[src/rtl/board_timing_pkg.sv]
// Shared board timing constants for the 25 MHz Go Board and the repeat-FSM state type.
package board_timing_pkg;

  localparam int unsigned CLK_HZ        = 25_000_000;
  localparam int unsigned CYCLES_PER_MS = CLK_HZ / 1000;

  localparam int unsigned DEBOUNCE_MS      = 10;
  localparam int unsigned REPEAT_DELAY_MS  = 500;
  localparam int unsigned REPEAT_PERIOD_MS = 100;

  localparam int unsigned DEBOUNCE_CYCLES      = CYCLES_PER_MS * DEBOUNCE_MS;
  localparam int unsigned REPEAT_DELAY_CYCLES  = CYCLES_PER_MS * REPEAT_DELAY_MS;
  localparam int unsigned REPEAT_PERIOD_CYCLES = CYCLES_PER_MS * REPEAT_PERIOD_MS;

  typedef enum logic [1:0] {
    IDLE,
    HOLD_DELAY,
    REPEATING
  } repeat_state_e;

endpackage

[src/rtl/debounce_filter.sv]
// Two-flop synchroniser plus counter-based debounce; the stable level flips only after
// DEBOUNCE_LIMIT consecutive cycles of disagreement.
module debounce_filter
  import board_timing_pkg::*;
#(
  parameter int unsigned DEBOUNCE_LIMIT = DEBOUNCE_CYCLES
) (
  input  logic clk,
  input  logic rst,
  input  logic raw,
  output logic level,
  output logic flip
);

  localparam int unsigned CNT_W = $clog2(DEBOUNCE_LIMIT);

  logic             sync0_q, sync1_q;
  logic             stable_q, stable_d;
  logic [CNT_W-1:0] cnt_q, cnt_d;

  // flip is the load strobe of the stable flop, so the parent can register edge pulses that
  // land in the same cycle as the level change.
  always_comb begin
    stable_d = stable_q;
    cnt_d    = '0;
    flip     = 1'b0;
    if (sync1_q != stable_q) begin
      if (cnt_q == CNT_W'(DEBOUNCE_LIMIT - 1)) begin
        flip     = 1'b1;
        stable_d = sync1_q;
      end else begin
        cnt_d = cnt_q + 1'b1;
      end
    end
  end

  always_ff @(posedge clk) begin
    if (rst) begin
      sync0_q  <= 1'b0;
      sync1_q  <= 1'b0;
      stable_q <= 1'b0;
      cnt_q    <= '0;
    end else begin
      sync0_q  <= raw;
      sync1_q  <= sync0_q;
      stable_q <= stable_d;
      cnt_q    <= cnt_d;
    end
  end

  assign level = stable_q;

endmodule

[src/rtl/switch_event_debounce.sv]
// Debounced push-button with registered press/release pulses and an auto-repeat pulse
// train while the button is held.
module switch_event_debounce
  import board_timing_pkg::*;
#(
  parameter int unsigned DEBOUNCE_LIMIT = DEBOUNCE_CYCLES,
  parameter int unsigned REPEAT_DELAY   = REPEAT_DELAY_CYCLES,
  parameter int unsigned REPEAT_PERIOD  = REPEAT_PERIOD_CYCLES,
  parameter bit          REPEAT_EN      = 1'b1
) (
  input  logic i_Clk,
  input  logic i_Rst,
  input  logic i_Switch,
  output logic o_Switch,
  output logic o_Press,
  output logic o_Release,
  output logic o_Repeat
);

  localparam int unsigned TMR_MAX = (REPEAT_DELAY > REPEAT_PERIOD) ? REPEAT_DELAY : REPEAT_PERIOD;
  localparam int unsigned TMR_W   = (TMR_MAX > 1) ? $clog2(TMR_MAX) : 1;

  logic level, flip;

  debounce_filter #(
    .DEBOUNCE_LIMIT(DEBOUNCE_LIMIT)
  ) u_filter (
    .clk  (i_Clk),
    .rst  (i_Rst),
    .raw  (i_Switch),
    .level(level),
    .flip (flip)
  );

  repeat_state_e    state_q, state_d;
  logic [TMR_W-1:0] tmr_q, tmr_d;
  logic             press_q, press_d;
  logic             release_q, release_d;
  logic             repeat_q, repeat_d;

  always_comb begin
    state_d   = state_q;
    tmr_d     = tmr_q;
    press_d   = flip & ~level;
    release_d = flip & level;
    repeat_d  = 1'b0;
    if (!REPEAT_EN || release_d) begin
      // Release wins over any repeat due in the same cycle.
      state_d = IDLE;
      tmr_d   = '0;
    end else begin
      case (state_q)
        IDLE: begin
          if (press_d) begin
            state_d = HOLD_DELAY;
            tmr_d   = '0;
          end
        end
        HOLD_DELAY: begin
          if (tmr_q == TMR_W'(REPEAT_DELAY - 1)) begin
            repeat_d = 1'b1;
            tmr_d    = '0;
            state_d  = REPEATING;
          end else begin
            tmr_d = tmr_q + 1'b1;
          end
        end
        REPEATING: begin
          if (tmr_q == TMR_W'(REPEAT_PERIOD - 1)) begin
            repeat_d = 1'b1;
            tmr_d    = '0;
          end else begin
            tmr_d = tmr_q + 1'b1;
          end
        end
        default: begin
          state_d = IDLE;
          tmr_d   = '0;
        end
      endcase
    end
  end

  always_ff @(posedge i_Clk) begin
    if (i_Rst) begin
      state_q   <= IDLE;
      tmr_q     <= '0;
      press_q   <= 1'b0;
      release_q <= 1'b0;
      repeat_q  <= 1'b0;
    end else begin
      state_q   <= state_d;
      tmr_q     <= tmr_d;
      press_q   <= press_d;
      release_q <= release_d;
      repeat_q  <= repeat_d;
    end
  end

  assign o_Switch  = level;
  assign o_Press   = press_q;
  assign o_Release = release_q;
  assign o_Repeat  = repeat_q;

endmodule

[config.mk]
export PLATFORM = ihp-sg13g2
export DESIGN_NAME = switch_event_debounce
export DESIGN_NICKNAME = d
export VERILOG_FILES = /design/src/rtl/board_timing_pkg.sv /design/src/rtl/debounce_filter.sv /design/src/rtl/switch_event_debounce.sv
export SDC_FILE = /design/constraint.sdc
export NUM_CORES = 1
export LEC_CHECK = 0
export BUFFER_PORTS_ARGS = -buffer_cell sg13g2_buf_2
export CORE_UTILIZATION = 55
export DETAILED_ROUTE_END_ITERATION = 7
export PLACE_DENSITY = 0.84
export SYNTH_ARGS = -nofsm -noshare
export SYNTH_HDL_FRONTEND = slang
export SYNTH_SLANG_ARGS = --single-unit
[constraint.sdc]
create_clock -name i_Clk -period 2.4 [get_ports i_Clk]
set_clock_uncertainty 0.05 [all_clocks]
set_input_delay 0.48 -clock i_Clk [delete_from_list [all_inputs] [get_ports i_Clk]]
set_output_delay 0.48 -clock i_Clk [all_outputs]
set_load 0.02 [all_outputs]
==> impl_metrics.tcl, run 1 <==
set metrics [dict create \
    largestRegisters "tmr_q (24), u_filter.cnt_q (18), state_q (2)" \
    drv_slew 0 \
    synth_top_area_share_pct 51.6 \
    highest_layer "Metal5" \
    die_h_um 128 \
    yosysWarnings 1 \
    yosys-top-cells-area "dfrbpq_1 52%, xor2_1 8.0%, nor2_1 7.3%" \
    row_count 24 \
    cts_buffer_depth 2 \
    cts_sinks 50 \
    slowest_delay_ns 0.34 \
    finalPower_w 0.00147 \
    cts_setup_buffers 0 \
    post-route-min-period_ns 1.79 \
    numCtsBuffers 9 \
    drt-pass1-iter-count 6 \
    grt_max_degree 9 \
    initial_utilization_pct 56.8 \
    drcViolationCount 0 \
    cts_max_level 3 \
    worstHoldPathType "flip-flop to flip-flop" \
    tapCellCount 0 \
    io_pins 7 \
    setup_viol 0 \
    dpl.cell_count 337 \
    drv_cap 0 \
    max_slew_margin_pct 85.4 \
    nets 351 \
    clkTransAtPathRegs_ns 0.05 \
    postRouteAntennaNets 0 \
    worst-r2r-setup-slack_ns 0.61 \
    via_per_inst 5.66 \
    grt_pass1_vias 1953 \
    regMostFlops "tmr_q" \
    syn_area_um2 4750 \
    grt_overflow 0 \
    path_depth 7 \
    cts_resized 0 \
    hpwl_um 5070 \
    worstHoldPathCells 1 \
    synthCells 283 \
    critPathBufInv 1 \
    leakage_nw 212 \
    grt_antenna_before_repair 0 \
    largest_reg_flops 24 \
    tns_ns 0 \
    port_buffers 6 \
    p_per_area_nw_per_um2 278 \
    r2r_cells 7 \
    vias 1992 \
    crit_fanout 8 \
    crit_required_ns 2.46 \
    synth.ff_latch_count 50 \
    place_congestion 0.451 \
    outcome "finished, final reports clean" \
    cts_root_buf "buf_4" \
    max_freq_ghz 0.558 \
    antenna_cells 0 \
    rsz0062_at_grt "false" \
    syn_area_per_cell_um2 16.8 \
    ctsHoldBuffers 0 \
    fin_cells 352 \
    die_width_um 128 \
    end_kind "flip-flop" \
    routedWlPerCell_um 19.0 \
    ir_drop_mv 2.23 \
    yosysTopAreaCell "dfrbpq_1" \
    synth-seq-area-share_pct 51.6 \
    core_um2 8360 \
    clk_latency_ns 0.23 \
    totalWireLength_um 6680 \
    worst_slew_pin_slew_ns 0.366 \
    grt_pass1_wl_um 11200 \
    cp_slowest_cell "o21ai_1" \
    die_area_um2 16400 \
    post-place-ws_ns 0.675 \
    period_share_pct 74.6 \
    metal4_length_um 226 \
    crit_chain "and4_1 -> nand3_1 -> o21ai_1 -> buf_1 -> nand4_1 -> xor2_1 -> nor2_1" \
    drv_fanout 0 \
    critical_path.top_delay_family "simple AND/OR/NAND/NOR gates" \
    yosys.cell_types.count 28 \
    arrival_ns 1.85 \
    drt-metal2-wl_um 3720 \
    drive_above_1_share_pct 5.11 \
    hold_viol 0 \
    critical_path_class "flip-flop to flip-flop" \
    cts_tree "built" \
    startpoint_type "flip-flop" \
    area_growth_pct 11.5 \
    dr.first_iter.drc_count 151 \
    setup_slack_ns 0.609 \
    grt_usage_pct 6.13 \
    metal3_length_um 2710 \
]
final timing paths:
check / from / endpoint
worst min register to register: u_filter.sync0_q / u_filter.sync1_q
worst min-delay path: u_filter.sync0_q / u_filter.sync1_q
worst max register to register: u_filter.cnt_q[0] / tmr_q[17]
worst max-delay path: u_filter.cnt_q[0] / tmr_q[17]
kinds of logic (layout without fill, tap and decap cells):
kind of cell           after synthesis  after routing  share of synthesized area (%)
buffers and inverters               17             37                           2.71
flip-flops                          50             50                           51.6
AO/OA/AOI/OAI                       21             21                           4.28
other                                1             50                          0.153
XOR/XNOR                            37             37                           11.3
AND/OR/NAND/NOR                    157            157                           29.9
worst register-to-register path, stage delays in order, from the launching register on:
cell and delay (ns):
dfrbpq_1 0.24, and4_1 0.27, nand3_1 0.16, o21ai_1 0.34, buf_1 0.24, nand4_1 0.17
xor2_1 0.14, nor2_1 0.06
cells in the final DEF (no fill, tap or decap), types with 11 or more instances in the layout:
| master | count |
|---|---|
| nor2_1 | 48 |
| tiehi | 50 |
| and2_1 | 18 |
| nand3_1 | 15 |
| nand4_1 | 18 |
| xnor2_1 | 11 |
| dfrbpq_1 | 50 |
| inv_1 | 15 |
| nand2_1 | 16 |
| xor2_1 | 26 |
where the power goes:
group / switching, W / internal, W
clock: 0.000178 / 0.000146
combinational: 0.0000180 / 0.00000409
sequential: 0.000000851 / 0.00112
through the flow:
stage	hold slack, ns	area, µm²	utilization [%]
3_5_place_dp	0.202	5130	61.3
3_3_place_gp	0.199	5130	61.3
4_1_cts	0.215	5290	63.3
5_1_grt	0.221	5290	63.3
6_report	0.214	5290	63.3
2_1_floorplan	0.193	5100	-
per-layer routing:
metal   vias to the layer above  track usage [%]
Metal5                        -                0
Metal4                        2                0
Metal3                       55             8.82
Metal2                      853             16.6
Metal1                     1082                -
area by class of cell:
type / instances / area, µm²
Clock buffer: 9 / 131
Clock inverter: 6 / 32.7
Fill cell: 415 / 3070
Inverter: 9 / 49.0
Multi-Input combinational cell: 215 / 2160
Sequential cell: 50 / 2450
Tie cell: 50 / 363
Timing Repair Buffer: 13 / 105
Yosys cell counts (all sizes together):
cell type	number
nor2	51
dfrbpq	50
xor2	26
and2	18
nand4	18
nand2	16
nand3	15
xnor2	11
o21ai	10
inv	9
a21oi	8
buf	8
nor3	8
and3	5
and4	5
nand2b	5
nor2b	5
nor4	4
a21o	2
nand3b	2
or2	2
or4	2
a221oi	1
or3	1
tiehi	1
Note: power is estimated with default switching activity, not from simulation.
==> run 2, diff against run 1 <==
Settings changed: PLACE_DENSITY 0.84 to 0.87.
Clock period 2.4 ns to 1.5 ns, I/O delays scaled along.
==> impl_metrics.tcl, run 2 (synthesis results as in run 1) <==
set metrics [dict create \
    crit_fanout 6 \
    crit_chain "nand3b_1 -> or4_1 -> o21ai_1 -> buf_2 -> buf_2 -> o21ai_1 -> o21ai_1 -> buf_4 -> nor2_1" \
    numCtsBuffers 9 \
    arrival_ns 1.47 \
    dpl.cell_count 354 \
    regArea_um2 2470 \
    grt_usage_pct 6.45 \
    tapCellCount 0 \
    cts_max_level 3 \
    grt_pass1_vias 2083 \
    vias 2155 \
    drv_slew 0 \
    initial_utilization_pct 56.8 \
    area_growth_pct 17.7 \
    use_metal3_pct 9.82 \
    ctsHoldBuffers 0 \
    dr.first_iter.drc_count 111 \
    cts_root_buf "buf_4" \
    cts_sinks 50 \
    grt_overflow 0 \
    via_per_inst 5.66 \
    r2r-end "tmr_q[13]" \
    drcViolationCount 0 \
    row_count 24 \
    r2r_cells 9 \
    cp-startpoint "u_filter.cnt_q[12]" \
    fin_cells 381 \
    grt_antenna_before_repair 0 \
    endpoint "tmr_q[13]" \
    drt-pass1-iter-count 4 \
    die_width_um 128 \
    post-route-cell-area_um2 5590 \
    drv_fanout 0 \
    dpl_cell_area_um2 5260 \
    top_usage_layer "Metal2" \
    grt.metal4_usage_pct 0 \
    routedWlPerCell_um 18.9 \
    slowest_delay_ns 0.22 \
    regToRegStartpoint "u_filter.cnt_q[12]" \
    largest_reg_flops 24 \
    crit_required_ns 1.57 \
    setup_viol 0 \
    metal2_usage_pct 16.8 \
    clk_latency_ns 0.23 \
    io_pins 7 \
    max_freq_ghz 0.714 \
    mostFrequentLayoutCells "50 x tiehi, 48 x nor2_1, 39 x dfrbpq_1" \
    multi_input_comb_area_um2 2190 \
    clkTransAtPathRegs_ns 0.05 \
    mostFrequentLayoutCell "tiehi" \
    final_core_util_pct 66.8 \
    crit_top_cell "o21ai_1" \
    totalWireLength_um 7190 \
    core_um2 8360 \
    largestRegisters "tmr_q (24), u_filter.cnt_q (18), state_q (2)" \
    worst_slew_pin_slew_ns 0.243 \
    die_h_um 128 \
    cp_slowest_cell "dfrbpq_1" \
    hpwl_um 5460 \
    post-place-ws_ns -0.0527 \
    cts_buffer_depth 2 \
    startpoint_type "flip-flop" \
    postRouteAntennaNets 0 \
    setup_slack_ns 0.100 \
    nets 380 \
    outcome "finished, final reports clean" \
    post-route-min-period_ns 1.40 \
    ir_drop_mv 3.44 \
    drive_above_1_share_pct 11.0 \
    end_kind "flip-flop" \
    die_area_um2 16400 \
    place_congestion 0.441 \
    cts_tree "built" \
    worst-r2r-setup-slack_ns 0.1 \
    critical_path_class "flip-flop to flip-flop" \
    grt_pass1_wl_um 11800 \
    p_per_area_nw_per_um2 422 \
    port_buffers 6 \
    max_slew_margin_pct 90.3 \
    leakage_nw 196 \
    hold_viol 0 \
    grt_max_degree 9 \
    finalPower_w 0.00236 \
    fillers 406 \
    period_share_pct 93.3 \
    worstHoldPathType "input port to flip-flop" \
    drv_cap 0 \
    regMostFlops "tmr_q" \
    antenna_cells 0 \
]
run 2: changes by cell type in the layout (fill, tap and decap cells not counted):
cell,before,now
buf_2,6,13
dfrbpq_1,50,39
buf_4,9,12
buf_1,7,26
nor4_2,0,3
nor4_1,4,1
dfrbpq_2,0,11
run 2: layout make-up:
type | instances | area share (%)
sequential | 50 | 44.2
multi-input combinational | 215 | 39.3
tie | 50 | 6.49
timing repair buffer | 42 | 6.27
clock buffer | 9 | 2.34
inverter | 9 | 0.877
clock inverter | 6 | 0.584
run 2: how the worst min path moves through the flow:
stage                                start  slack [ns]  depth (start not counted)          endpoint
after global placement    u_filter.sync0_q        0.20                          1  u_filter.sync1_q
after floorplan           u_filter.sync0_q        0.19                          1  u_filter.sync1_q
after global routing              i_Switch        0.14                          2  u_filter.sync0_q
after detailed placement  u_filter.sync0_q        0.20                          1  u_filter.sync1_q
final                             i_Switch        0.17                          2  u_filter.sync0_q
after CTS                         i_Switch        0.15                          2  u_filter.sync0_q
run 2: routing by layer:
layer / wire length (µm) / part of all wire, %
Metal4: 272 / 3.8
Metal3: 3040 / 42
Metal5: 0 / 0
Metal2: 3880 / 54
run 2: worst max-delay path, delay by kind of cell (launching register included):
family | cells | cell delay [ns]
AO/OA/AOI/OAI | 3 | 0.29
buffers and inverters | 3 | 0.38
AND/OR/NAND/NOR | 3 | 0.36
flip-flops | 1 | 0.22
run 2: power breakdown:
part           internal [W]  total (W)  switching, W
Clock              0.000233   0.000517      0.000284
Sequential          0.00180    0.00180   0.000000999
Combinational    0.00000983  0.0000409     0.0000310
run 2: through the flow:
stage	hold WS, ns	TNS, ns
detailed placement	0.201	-0.0811
CTS	0.154	0
global route	0.143	-0.152
floorplan	0.193	0
global placement	0.199	0
finish	0.169	0
run 2: timing repair:
action                     in CTS  in global routing
cloned                          0                  0
setup endpoints to repair      15                 24
setup buffers                   1                 11
pin swaps                       1                 12
resized for setup               1                 20
==> run 3, diff against run 2 <==
Settings changed: PLACE_DENSITY 0.87 to 0.84.
Clock period 1.5 ns to 1.7 ns, I/O delays scaled along.
==> impl_metrics.tcl, run 3 (synthesis results as in run 1) <==
set metrics [dict create \
    min-delay-start "i_Switch" \
    r2r_cells 8 \
    leakage_nw 208 \
    post-route-min-period_ns 1.55 \
    area_growth_pct 13.2 \
    regMostFlops "tmr_q" \
    mostFrequentLayoutCells "50 x dfrbpq_1, 50 x tiehi, 48 x nor2_1" \
    post-place-ws_ns 0.116 \
    rsz0062_at_grt "false" \
    antenna_cells 0 \
    vias 2042 \
    grt_max_degree 9 \
    outcome "finished, final reports clean" \
    critical_path.top_delay_family "simple AND/OR/NAND/NOR gates" \
    drv_slew 0 \
    die_area_um2 16400 \
    setup_viol 0 \
    totalWireLength_um 6910 \
    cts_max_level 3 \
    row_count 24 \
    nets 358 \
    port_buffers 6 \
    critPathBufInv 2 \
    regToRegStartpoint "u_filter.cnt_q[5]" \
    largestRegisters "tmr_q (24), u_filter.cnt_q (18), state_q (2)" \
    die_h_um 128 \
    worst_slew_pin_slew_ns 0.294 \
    startpoint_type "flip-flop" \
    end_kind "flip-flop" \
    r2r-end "tmr_q[19]" \
    cts_tree "built" \
    numCtsBuffers 9 \
    die_width_um 128 \
    cts_root_buf "buf_4" \
    drv_cap 0 \
    clkTransAtPathRegs_ns 0.05 \
    period_share_pct 91.1 \
    endpoint "tmr_q[19]" \
    largest_reg_flops 24 \
    slowest_delay_ns 0.24 \
    hpwl_um 5330 \
    grt_usage_pct 6.37 \
    max_freq_ghz 0.646 \
    grt_pass1_vias 2084 \
    worstHoldPathType "input port to flip-flop" \
    dr.first_iter.drc_count 107 \
    initial_utilization_pct 56.8 \
    arrival_ns 1.60 \
    hold_viol 0 \
    drt-pass1-iter-count 4 \
    postRouteAntennaNets 0 \
    cts_buffer_depth 2 \
    grt_antenna_before_repair 0 \
    clk_latency_ns 0.23 \
    grt_pass1_wl_um 11700 \
    dpl.cell_count 343 \
    core_um2 8360 \
    crit_fanout 8 \
    cts_sinks 50 \
    routedWlPerCell_um 19.3 \
    final_core_util_pct 64.3 \
    cp-startpoint "u_filter.cnt_q[5]" \
    critical_path_class "flip-flop to flip-flop" \
    setup_slack_ns 0.151 \
    drv_fanout 0 \
    via_per_inst 5.69 \
    ir_drop_mv 2.30 \
    place_congestion 0.448 \
    io_pins 7 \
    drcViolationCount 0 \
    tapCellCount 0 \
    finalPower_w 0.00207 \
    crit_chain "or2_1 -> or4_1 -> o21ai_1 -> buf_2 -> buf_8 -> nand4_1 -> xor2_1 -> nor2_1" \
    tns_ns 0 \
    path_depth 8 \
    drive_above_1_share_pct 6.13 \
    max_slew_margin_pct 88.3 \
    fin_cells 359 \
    worst-r2r-setup-slack_ns 0.15 \
    crit_required_ns 1.75 \
    p_per_area_nw_per_um2 385 \
    cp_slowest_cell "or4_1" \
    grt_overflow 0 \
]
[run 3: layout make-up]
cell class / count / area (µm²)
Clock buffer: 9 / 131
Clock inverter: 6 / 32.7
Fill cell: 418 / 2990
Inverter: 9 / 49.0
Multi-Input combinational cell: 215 / 2170
Sequential cell: 50 / 2450
Tie cell: 50 / 363
Timing Repair Buffer: 20 / 176
[run 3: where the power goes]
part / internal [W] / switching [W]
Sequential: 0.00159 / 0.00000125
Combinational: 0.00000667 / 0.0000259
Clock: 0.000205 / 0.000243
Total: 0.00180 / 0.000271
[run 3: worst reg2reg max path, stage delays in order, from the launching register on]
cell	delay (ns)
dfrbpq_1	0.23
or2_1	0.14
or4_1	0.24
o21ai_1	0.17
buf_2	0.18
buf_8	0.11
nand4_1	0.12
xor2_1	0.13
nor2_1	0.07
[run 3: through the flow]
step | hold slack (ns) | area [µm²]
finish | 0.209 | 5370
global route | 0.189 | 5370
CTS | 0.196 | 5350
detailed placement | 0.208 | 5190
global placement | 0.201 | 5190
floorplan | 0.193 | 5100
[run 3: metal layers]
layer   vias to the layer above  share of wire, %  wire length, µm  global-route usage [%]
Metal3                       50                42             2910                    9.91
Metal1                     1099                 -                -                       -
Metal2                      887                53             3640                    16.3
Metal5                        -               1.1               77                       0
Metal4                        6               4.1              281                  0.0293
[run 3: how the worst min path moves through the flow]
stage / endpoint / slack (ns) / cells after the start
after floorplan: u_filter.sync1_q / 0.19 / 1
after global placement: u_filter.sync1_q / 0.20 / 1
after detailed placement: u_filter.sync1_q / 0.21 / 1
after CTS: u_filter.sync0_q / 0.20 / 2
after global routing: u_filter.sync0_q / 0.19 / 2
final: u_filter.sync0_q / 0.21 / 2
[run 3: repair_timing]
action,4_1_cts,5_1_grt
hold buffers,0,0
gates resized for setup,0,1
setup buffers,0,1
endpoints found under the setup margin,0,13
